**src/rtl/paralelo_serial_tx_if.sv**
```systemverilog
// paralelo_serial_tx_if: word handshake into the serialiser (data_in/valid_in/force_resync in, ready_out back)
interface paralelo_serial_tx_if;
  logic [7:0] data_in;
  logic       valid_in;
  logic       force_resync;
  logic       ready_out;
  modport master(output data_in, valid_in, force_resync, input ready_out);
  modport slave(input data_in, valid_in, force_resync, output ready_out);
endinterface

```
**src/rtl/paralelo_serial_tx.sv**
```systemverilog
// paralelo_serial_tx: MSB-first byte serialiser with comma preamble (clk_32f, reset, bus handshake in; serial_out, active_out, err_comma out)
module paralelo_serial_tx #(
  parameter int         SYNC_COMMAS = 4,
  parameter logic [7:0] COMMA       = 8'hBC
) (
  input  logic                  clk_32f,
  input  logic                  reset,
  paralelo_serial_tx_if.slave   bus,
  output logic                  serial_out,
  output logic                  active_out,
  output logic                  err_comma
);
  typedef enum logic {SYNC, DATA} state_e;
  localparam logic [3:0] SYNC_N = 4'(SYNC_COMMAS);
  state_e     state_q, state_d;
  logic [2:0] bit_cnt_q;
  logic [3:0] sync_cnt_q, sync_cnt_d;
  logic       pend_q, pend_d;
  logic [7:0] sr_q, sr_d, byte_sel;
  logic       serial_q, serial_d, err_q, err_d, load, ready;
  assign load = bit_cnt_q == 3'd0;
  always_ff @(posedge clk_32f) begin
    if (reset) begin
      state_q    <= SYNC;
      bit_cnt_q  <= '0;
      sync_cnt_q <= '0;
      pend_q     <= 1'b0;
      sr_q       <= '0;
      serial_q   <= 1'b0;
      err_q      <= 1'b0;
    end else begin
      state_q    <= state_d;
      bit_cnt_q  <= bit_cnt_q + 3'd1;
      sync_cnt_q <= sync_cnt_d;
      pend_q     <= pend_d;
      sr_q       <= sr_d;
      serial_q   <= serial_d;
      err_q      <= err_d;
    end
  end
  // Resync requests are held until the byte boundary so no byte is truncated.
  always_comb begin
    state_d    = state_q;
    sync_cnt_d = sync_cnt_q;
    pend_d     = pend_q | bus.force_resync;
    if (state_q == SYNC && load) sync_cnt_d = sync_cnt_q + 4'd1;
    if (bit_cnt_q == 3'd7) begin
      if (pend_d) begin
        state_d    = SYNC;
        sync_cnt_d = '0;
        pend_d     = 1'b0;
      end else if (state_q == SYNC && sync_cnt_q == SYNC_N) begin
        state_d    = DATA;
        sync_cnt_d = '0;
      end
    end
  end
  always_comb begin
    ready    = state_q == DATA && load && !reset;
    byte_sel = ready && bus.valid_in ? bus.data_in : COMMA;
    serial_d = load ? byte_sel[7] : sr_q[7];
    sr_d     = load ? {byte_sel[6:0], 1'b0} : {sr_q[6:0], 1'b0};
    err_d    = ready && bus.valid_in && bus.data_in == COMMA;
  end
  assign bus.ready_out = ready;
  assign serial_out    = serial_q;
  assign active_out    = state_q == DATA;
  assign err_comma     = err_q;
endmodule

```
**src/flat_wrapper.sv**
```systemverilog
// flat-port wrapper written by rule: the top's interface ports become plain ports
module paralelo_serial_tx_flat 
#(
  parameter int         SYNC_COMMAS = 4,
  parameter logic [7:0] COMMA       = 8'hBC
)
  (clk_32f, reset, serial_out, active_out, err_comma, bus_data_in, bus_valid_in, bus_force_resync, bus_ready_out);
  paralelo_serial_tx_if bus_i ();
  input  logic clk_32f;
  input  logic reset;
  output logic serial_out;
  output logic active_out;
  output logic err_comma;
  input wire logic [$bits(bus_i.data_in)-1:0] bus_data_in;
  input wire logic [$bits(bus_i.valid_in)-1:0] bus_valid_in;
  input wire logic [$bits(bus_i.force_resync)-1:0] bus_force_resync;
  output wire logic [$bits(bus_i.ready_out)-1:0] bus_ready_out;
  assign bus_i.data_in = bus_data_in;
  assign bus_i.valid_in = bus_valid_in;
  assign bus_i.force_resync = bus_force_resync;
  assign bus_ready_out = bus_i.ready_out;
  paralelo_serial_tx #(.SYNC_COMMAS(SYNC_COMMAS), .COMMA(COMMA)) u_core (.clk_32f(clk_32f), .reset(reset), .bus(bus_i), .serial_out(serial_out), .active_out(active_out), .err_comma(err_comma));
endmodule
```
**config.mk**
```make
export PLATFORM = asap7
export DESIGN_NAME = paralelo_serial_tx_flat
export DESIGN_NICKNAME = d
export VERILOG_FILES = /design/src/rtl/paralelo_serial_tx_if.sv /design/src/rtl/paralelo_serial_tx.sv /design/src/flat_wrapper.sv
export SDC_FILE = /design/constraint.sdc
export NUM_CORES = 1
export LEC_CHECK = 0
export BUFFER_PORTS_ARGS = -buffer_cell BUFx2_ASAP7_75t_R
export CORE_UTILIZATION = 53
export CORNER = WC
export CTS_CLUSTER_DIAMETER = 20
export DETAILED_ROUTE_END_ITERATION = 12
export PLACE_DENSITY = 0.85
export REMOVE_ABC_BUFFERS = 1
export SYNTH_ARGS = -nofsm -noshare
export SYNTH_HDL_FRONTEND = slang
export SYNTH_SLANG_ARGS = --single-unit
```
**constraint.sdc**
```tcl
# times in ps, capacitances in fF
create_clock -name clk_32f -period 358 [get_ports clk_32f]
set_clock_uncertainty 5 [all_clocks]
set_input_delay 35.8 -clock clk_32f [delete_from_list [all_inputs] [get_ports clk_32f]]
set_output_delay 35.8 -clock clk_32f [all_outputs]
set_load 5 [all_outputs]
```
==> results by group, run 1 <==
Run status
  • Status: finished, final reports clean

Logic synthesis
  • Synthesized area: 10.8 sq um
  • Top-area cell type share of the netlist area: 0.485
  • FF+latch count, synth: 18
  • Cells taking the most area after synthesis: DFFHQNx1 (49%), INVx1 (7.7%), AO221x1 (6.7%), AND2x2 (6.5%), AND3x1 (3.2%)
  • Post-Syn Area per Cell: 0.134 sq um
  • Ys flop type: DFFHQNx1
  • Top-count cell post-synth: INVx1
  • Register area share after synthesis: 0.485
  • Synth warn: 1
  • Area leader, netlist: DFFHQNx1
  • Post-Syn Instances: 81
  • FFs w/ async S/R, synth: 0
  • Yosys cell types: 22
  • Synth cell count leaders: INVx1 (19), DFFHQNx1 (18), AND2x2 (8), AO221x1 (5)

Routing
  • Vias per cell: 5.52
  • Routed WL: 168 microns
  • WL M2: 60 microns
  • Vias: 779
  • TritonRoute pass-1 iters: 2
  • M3 wire length: 83 microns
  • M4 WL post-DR: 11 microns
  • Drc violations: 0
  • Post-route ant nets: 0
  • Routed len/inst: 1.19 microns
  • DR iter-0 viols: 10

Pwr
  • Gate power share: 0.184
  • Clock share of power: 0.222
  • Net switching power: 23.0 uW
  • P per Cell Area: 6560 nW/um^2
  • Maximum VDD drop: 0.00231 V
  • Register share of total power: 0.593
  • P_int: 67.4 uW
  • Leakage: 0.155 uW
  • Sw Ratio: 0.254

Worst setup path
  • Critical R2R Capture: u_core.sync_cnt_q[3]$_SDFF_PP0_
  • Worst-path maximum fanout: 4
  • Worst path buffer plus inverter count: 1
  • Critical Path Start: u_core.bit_cnt_q[0]$_SDFF_PP0_
  • Critical path's slowest cell: DFFHQNx1
  • Worst-path cell chain: AND3x1 > AND2x2 > BUFx2
  • WS Path Type: register to output port
  • Crit path required time: 317 ps
  • Crit path capture type: output port
  • CP delay by family, top: flip-flops
  • Register-to-register setup slack: 19 ps
  • Register-to-Register Path Depth: 5
  • Reg-to-Reg Start: u_core.bit_cnt_q[2]$_SDFF_PP0_
  • Data arrival time of the critical path: 303 ps
  • Startpoint types: register
  • Critical path's largest stage delay: 104 ps

Worst hold path
  • Hold path endpoint: u_core.sr_q[5]$_SDFF_PP0_
  • Hold path start: reset
  • Worst Hold Class: input pin to register
  • Hold Path Depth: 3

Floorplanning
  • Cell Rows: 16
  • Die Height: 6.52 microns
  • Num ports: 16
  • Core Footprint: 19.4 sq um
  • Initial cell density of the core: 0.559
  • Die area: 42.5 sq um
  • Die Wd: 6.52 microns

Timing
  • Final TNS setup: 0 ps
  • Tightest Pin Transition: 82.0 ps
  • Endpoints failing hold: 0
  • Final min period: 344 ps
  • Final Setup Violations: 0
  • Max_slew headroom: 0.744
  • F_max: 2910 MHz
  • Slew Limit Fails: 0
  • Fin crit share: 0.960
  • Worst hold slack: 8.19 ps
  • Unrepaired setup endpoints after global routing: no
  • Setup WS post-layout: 14.2 ps

CTS
  • Clock slew seen by the registers of the worst setup and hold paths: 44 ps
  • Root buffer cell: BUFx2
  • H-tree levels: 1
  • TritonCTS clock tree: built
  • # clock sinks: 18
  • Clk Latency, worst-skew pair: 65 ps
  • CTS max path bufs: 2
  • CTS Buf Count: 3

Global route
  • Vias in the first global route: 788
  • Grt ovf: 0
  • First-pass GRT wire length: 278 microns
  • Largest net degree at the start of global routing: 10
  • Global-route usage over all layers: 0.0524

Cells and area
  • Fin util: 0.713
  • Design Area, Final: 13.8 sq um
  • Diode count: 0
  • Nets: 123
  • Layout cell share with drive strength beyond 1: 0.404
  • Area delta synth->final: 27.6%

Placement
  • Final HPWL DP: 130 microns
  • Cell Area, Placed: 13.1 sq um
  • RePlAce Congestion: 0.501
  • Port Buffers: 15
  • Post-placement setup slack: 19.0 ps

Flow run
  • Maxcap violations: 0
-- placed cells by master (no fill, tap or decap), types with 2 or more instances in the layout --
master    Yosys  layout
BUFx2         1      28
INVx1        19      19
DFFHQNx1     18      18
AND2x2        8       8
AO221x1       5       5
AND3x1        4       4
NAND2x1       4       4
NOR2x1        2       2
XOR2x2        2       2
OR5x1         2       2
AND3x2        2       2
AND5x1        2       2
OAI21x1       2       2
AO22x1        2       2
-- area by class of cell --
type,count,area (sq um)
Fill cell,102,5.55
Clock buffer,3,0.219
Inverter,20,0.889
Timing Repair Buffer,26,1.91
Multi-Input combinational cell,42,4.61
Sequential cell,18,5.25
Tap cell,32,0.933
-- stage by stage --
stage          power [uW]  std cells
2_1_floorplan        66.6         80
3_3_place_gp         70.7        131
3_5_place_dp         71.0        131
4_1_cts              89.9        138
5_1_grt              93.2        141
6_report             90.5        141
-- state kept, by name (all words and copies together) (netlist names) --
signal and count:
u_core.active_out 1, u_core.bit_cnt_q 3, u_core.err_comma 1, u_core.pend_q 1, u_core.serial_out 1, u_core.sr_q 7, u_core.sync_cnt_q 4
-- worst max path at each step --
stage                                      to  depth (start not counted)
2_1_floorplan  u_core.active_out$_SDFFE_PP0P_                          4
3_3_place_gp   u_core.active_out$_SDFFE_PP0P_                          4
3_5_place_dp   u_core.active_out$_SDFFE_PP0P_                          4
4_1_cts                         bus_ready_out                          3
5_1_grt                         bus_ready_out                          3
6_report                        bus_ready_out                          3
-- routing by layer --
layer	vias to the layer above	share of wire	global-route usage
M6	0	0	0
M2	390	0.36	0.0978
M5	0	0.077	0.0328
M4	19	0.065	0.0210
M1	326	-	-
M3	44	0.49	0.106
M7	-	0	0
-- power by group through the flow --
stage / logic [uW] / registers, uW / clock network, uW
floorplan: 10.9 / 55.7 / 0
global placement: 14.9 / 55.8 / 0
detailed placement: 15.1 / 55.9 / 0
CTS: 15.7 / 54.0 / 20.2
global route: 17.4 / 54.0 / 21.8
finish: 16.7 / 53.7 / 20.1
-- worst min-delay path, stage by stage --
cell and delay [ps]:
BUFx2 29, AO221x1 31, INVx1 10
-- logic make-up after synthesis --
| group | Yosys count | synth area share |
|---|---|---|
| compound gates | 11 | 0.132 |
| xor+xnor | 3 | 0.0445 |
| simple gates | 28 | 0.249 |
| flops | 18 | 0.485 |
| buf+inv | 21 | 0.0889 |
-- timing repair --
action,CTS,global route
setup buffers,0,3
hold buffers,4,0
setup endpoints to repair,0,1
resized for setup,0,0
endpoints found under the hold margin,2,0
Note: power is estimated with default switching activity, not from simulation.
==> inputs of run 2 (changes only) <==
- CORE_UTILIZATION: 53 -> 50
- CTS_BUF_LIST: default -> BUFx16f_ASAP7_75t_R
- PLACE_DENSITY: 0.85 -> 0.81
==> run 2 against run 1 <==
Global-route usage up 0.20 points; sequential cell count unchanged; die area up 4.2%; sequential power up 2%; worst hold slack better by 9.3 ps; clock-buffer cell count unchanged; critical endpoint is now u_core.active_out$_SDFFE_PP0P_; register-to-register slack worse by 3 ps; routed wire length up 9.5%; non-clock buffer count down 8; largest cell class unchanged.
==> results by group, run 2 (same netlist as run 1, synthesis figures left out) <==
Timing
  • Tightest Pin Transition: 84.8 ps
  • Final Setup Violations: 0
  • Unrepaired setup endpoints after global routing: no
  • Final min period: 342 ps
  • Final TNS setup: 0 ps
  • Slew Limit Fails: 0
  • Endpoints failing hold: 0
  • F_max: 2920 MHz
  • Fin crit share: 0.955
  • Max_slew headroom: 0.735
  • Setup WS post-layout: 16.1 ps

Worst setup path
  • Crit path required time: 384 ps
  • CP delay by family, top: simple AND/OR/NAND/NOR gates
  • WP depth: 4
  • Register-to-Register Path Depth: 4
  • Data arrival time of the critical path: 368 ps
  • Worst-path cell chain: OR3x1 > OR5x1 > NAND2x1 > AND3x2
  • Critical path's largest stage delay: 103 ps
  • Crit path capture type: register
  • WS Path Type: register to register
  • Critical path's slowest cell: DFFHQNx1
  • Startpoint types: register
  • Worst path buffer plus inverter count: 0
  • Worst-path maximum fanout: 5

CTS
  • CTS resizes: 0
  • CTS Buf Count: 3
  • Setup Buffers After CTS: 0
  • # clock sinks: 18
  • Cts hold-fix bufs: 0
  • H-tree levels: 1
  • Clk Latency, worst-skew pair: 49 ps
  • Clock slew seen by the registers of the worst setup and hold paths: 14 ps
  • Root buffer cell: BUFx16f
  • CTS max path bufs: 2
  • TritonCTS clock tree: built

Placement
  • RePlAce Congestion: 0.498
  • Port Buffers: 15
  • Post-placement setup slack: 12.5 ps
  • Placed insts: 130
  • Final HPWL DP: 141 microns

Cells and area
  • Commonest non-fill, non-tap cell in the layout: INVx1
  • Largest Register: u_core.sr_q
  • Layout cell share with drive strength beyond 1: 0.363
  • Seq. cell area: 5.25 sq um
  • Nets: 115
  • Area delta synth->final: 29.5%
  • Layout Cells excl Fill: 134
  • Highest-count cells in the layout ignoring fill and taps: INVx1 (19), BUFx2 (18), DFFHQNx1 (18)
  • Multi-input logic area: 4.61 sq um
  • Diode count: 0
  • Top Registers: u_core.sr_q (7), u_core.sync_cnt_q (4), u_core.bit_cnt_q (3)
  • Fill cell count: 86
  • Max reg flops: 7

Worst hold path
  • Worst Hold Class: input pin to register
  • Hold Path Depth: 2

Floorplanning
  • Cell Rows: 16
  • Core Footprint: 19.8 sq um
  • Die Height: 6.65 microns
  • Num ports: 16
  • Initial cell density of the core: 0.546
  • Die Wd: 6.65 microns
  • Die area: 44.2 sq um

Routing
  • DR iter-0 viols: 20
  • Drc violations: 0
  • M4 WL post-DR: 12 microns
  • Post-route ant nets: 0
  • Routed len/inst: 1.37 microns
  • TritonRoute pass-1 iters: 2
  • Vias per cell: 5.54
  • WL M2: 66 microns
  • Routed WL: 184 microns
  • M3 wire length: 90 microns
  • Vias: 743

Flow run
  • Maxcap violations: 0

Pwr
  • P per Cell Area: 9590 nW/um^2
  • Maximum VDD drop: 0.00466 V
  • Leakage: 0.164 uW

Global route
  • First-pass GRT wire length: 296 microns
  • Vias in the first global route: 765
  • Grt ovf: 0
  • Largest net degree at the start of global routing: 11
  • Global-route usage over all layers: 0.0544

Run status
  • Status: finished, final reports clean
## run 2: cell types whose count changed in the layout (fill, tap and decap cells not counted), sizes merged
cell	delta
INV	+1
BUF	-8
## run 2: routing by layer
metal  vias up  GRT usage  share of wire
M5           0     0.0288          0.082
M1         311          -              -
M3          31      0.111           0.49
M6           0          0              0
M2         388      0.105           0.36
M7           -          0              0
M4          13     0.0214          0.065
## run 2: power breakdown
part / switching [uW] / internal, uW
Sequential: 2.75 / 52.2
Combinational: 6.81 / 8.34
Clock: 18.2 / 45.8
## run 2: final timing paths
check                                       from                             end  slack (ps)
setup / recovery  u_core.bit_cnt_q[1]$_SDFF_PP0_  u_core.active_out$_SDFFE_PP0P_          16
hold / removal                    bus_data_in[5]     u_core.err_comma$_SDFF_PP0_          17
setup reg to reg  u_core.bit_cnt_q[1]$_SDFF_PP0_  u_core.active_out$_SDFFE_PP0P_          16
hold reg to reg        u_core.sr_q[2]$_SDFF_PP0_       u_core.sr_q[3]$_SDFF_PP0_          95
## run 2: metrics by stage
stage                     cell area, sq um  hold WS [ps]  power (uW)   util
after floorplan                       10.7          41.8        66.6      -
after global placement                13.0          70.1        70.8  0.655
after detailed placement              13.0          71.2        71.0  0.655
after CTS                             14.0          17.8         135  0.707
after global routing                  14.0          18.0         137  0.707
final                                 14.0          17.4         134  0.707
## run 2: cell type report
type / instances / share of cell area
Tap cell: 32 / 0.0666
Multi-Input combinational cell: 42 / 0.329
Clock inverter: 1 / 0.00416
Inverter: 20 / 0.0635
Sequential cell: 18 / 0.375
Clock buffer: 3 / 0.0687
Timing Repair Buffer: 18 / 0.0937
==> inputs of run 3 (changes only) <==
==> constraint.sdc (replaced) <==
# times in ps, capacitances in fF
create_clock -name clk_32f -period 358 [get_ports clk_32f]
set_clock_uncertainty 5 [all_clocks]
set_input_delay 71.6 -clock clk_32f [delete_from_list [all_inputs] [get_ports clk_32f]]
set_output_delay 71.6 -clock clk_32f [all_outputs]
set_load 5 [all_outputs]
==> run 3 against run 2 <==
Via count rose by 0.27%; utilization grew 1.6 points; sequential power shrank 0.9%; critical path type is now register to output port.
==> results by group, run 3 (same netlist as run 1, synthesis figures left out) <==
Worst setup path
  • Critical Path Start: u_core.bit_cnt_q[1]$_SDFF_PP0_
  • Worst-path maximum fanout: 4
  • Startpoint types: register
  • Crit path required time: 281 ps
  • Reg-to-Reg Start: u_core.bit_cnt_q[2]$_SDFF_PP0_
  • WS Path Type: register to output port
  • Data arrival time of the critical path: 275 ps
  • Crit path capture type: output port

Routing
  • M4 WL post-DR: 14 microns
  • Vias: 745
  • M3 wire length: 93 microns
  • TritonRoute pass-1 iters: 2
  • WL M2: 66 microns
  • Routed WL: 184 microns
  • DR iter-0 viols: 12
  • Drc violations: 0
  • Post-route ant nets: 0
  • Vias per cell: 5.40
  • Routed len/inst: 1.33 microns

Run status
  • Status: finished, final reports clean

Pwr
  • Maximum VDD drop: 0.00591 V
  • Gate power share: 0.123
  • Total power: 135 uW
  • Clock share of power: 0.473
  • P_int: 107 uW
  • Net switching power: 27.7 uW
  • Sw Ratio: 0.205
  • Register share of total power: 0.404
  • P per Cell Area: 9420 nW/um^2
  • Leakage: 0.170 uW

Timing
  • Tightest Pin Transition: 86.1 ps
  • Final Setup Violations: 0
  • Max_slew headroom: 0.731
  • Setup WS post-layout: 6.80 ps
  • Final TNS setup: 0 ps
  • Fin crit share: 0.981
  • Unrepaired setup endpoints after global routing: no
  • Endpoints failing hold: 0
  • Slew Limit Fails: 0
  • Final min period: 351 ps
  • F_max: 2850 MHz

Global route
  • Vias in the first global route: 781
  • First-pass GRT wire length: 320 microns
  • Grt ovf: 0
  • Global-route usage over all layers: 0.0586
  • Largest net degree at the start of global routing: 11

Cells and area
  • Layout cell share with drive strength beyond 1: 0.387
  • Fill cell count: 94
  • Nets: 119
  • Max reg flops: 7
  • Largest Register: u_core.sr_q
  • Highest-count cells in the layout ignoring fill and taps: BUFx2 (20), INVx1 (19), DFFHQNx1 (18)
  • Layout Cells excl Fill: 138
  • Design Area, Final: 14.3 sq um
  • Top Registers: u_core.sr_q (7), u_core.sync_cnt_q (4), u_core.bit_cnt_q (3)
  • Diode count: 0
  • Area delta synth->final: 32.5%
  • Commonest non-fill, non-tap cell in the layout: BUFx2

Placement
  • Post-placement setup slack: 12.9 ps
  • Final HPWL DP: 138 microns
  • Placed insts: 131
  • Port Buffers: 15
  • Cell Area, Placed: 13.1 sq um
  • RePlAce Congestion: 0.503

CTS
  • Root buffer cell: BUFx16f
  • # clock sinks: 18
  • H-tree levels: 1
  • CTS Buf Count: 3
  • Cts hold-fix bufs: 0
  • Clk Latency, worst-skew pair: 49 ps
  • CTS max path bufs: 2
  • Clock slew seen by the registers of the worst setup and hold paths: 14 ps
  • TritonCTS clock tree: built

Floorplanning
  • Initial cell density of the core: 0.546
  • Die Height: 6.65 microns
  • Core Footprint: 19.8 sq um
  • Num ports: 16
  • Die area: 44.2 sq um
  • Cell Rows: 16
  • Die Wd: 6.65 microns

Flow run
  • Maxcap violations: 0

Worst hold path
  • Worst Hold Class: input pin to register
  • Hold path start: bus_data_in[5]
-- run 3: cell count changes in the layout (fill, tap and decap cells not counted), sizes merged --
cell  change
BUF       +4
-- run 3: power groups by stage --
stage	registers (uW)	logic [uW]	clock network (uW)
3_5_place_dp	55.7	15.7	0
4_1_cts	54.6	16.3	64.3
5_1_grt	54.7	17.4	66.0
2_1_floorplan	55.7	10.9	0
3_3_place_gp	55.7	15.4	0
6_report	54.5	16.6	63.8
-- run 3: path summary, 6_finish.rpt --
kind                                                        to  slack (ps)  cells past startpoint
worst max register to register  u_core.active_out$_SDFFE_PP0P_          12                      5
worst min register to register       u_core.sr_q[3]$_SDFF_PP0_          94                      2
worst min-delay path               u_core.err_comma$_SDFF_PP0_          53                      2
worst max-delay path                             bus_ready_out           7                      3
-- run 3: repair_timing --
action | 4_1_cts | 5_1_grt
gates resized for setup | 0 | 0
setup endpoints to repair | 1 | 1
setup buffers | 2 | 1
-- run 3: area by class of cell --
type                    instances  area (sq um)  share of cell area
flip-flops and latches         18          5.25               0.366
multi-input cells              42          4.61               0.321
repair buffers                 22          1.63               0.114
clock buffers                   3         0.962              0.0671
well taps                      32         0.933              0.0651
inverters                      20         0.889              0.0621
clock inverters                 1        0.0583             0.00407
-- run 3: metal layers --
metal,vias to the layer above,share of wire,track usage
M7,-,0,0
M6,0,0,0
M5,0,0.049,0.0189
M4,15,0.076,0.0359
M3,31,0.51,0.117
M2,380,0.36,0.116
M1,319,-,-
-- run 3: critical path, cell delays in order (launching register included) --
cell	delay (ps)
DFFHQNx1	94
AND3x1	55
AND2x2	35
BUFx2	41
-- run 3: through the flow --
step	hold slack (ps)	util
floorplan	77.6	-
global placement	93.4	0.659
detailed placement	94.4	0.659
CTS	52.5	0.718
global route	53.3	0.723
finish	52.9	0.723
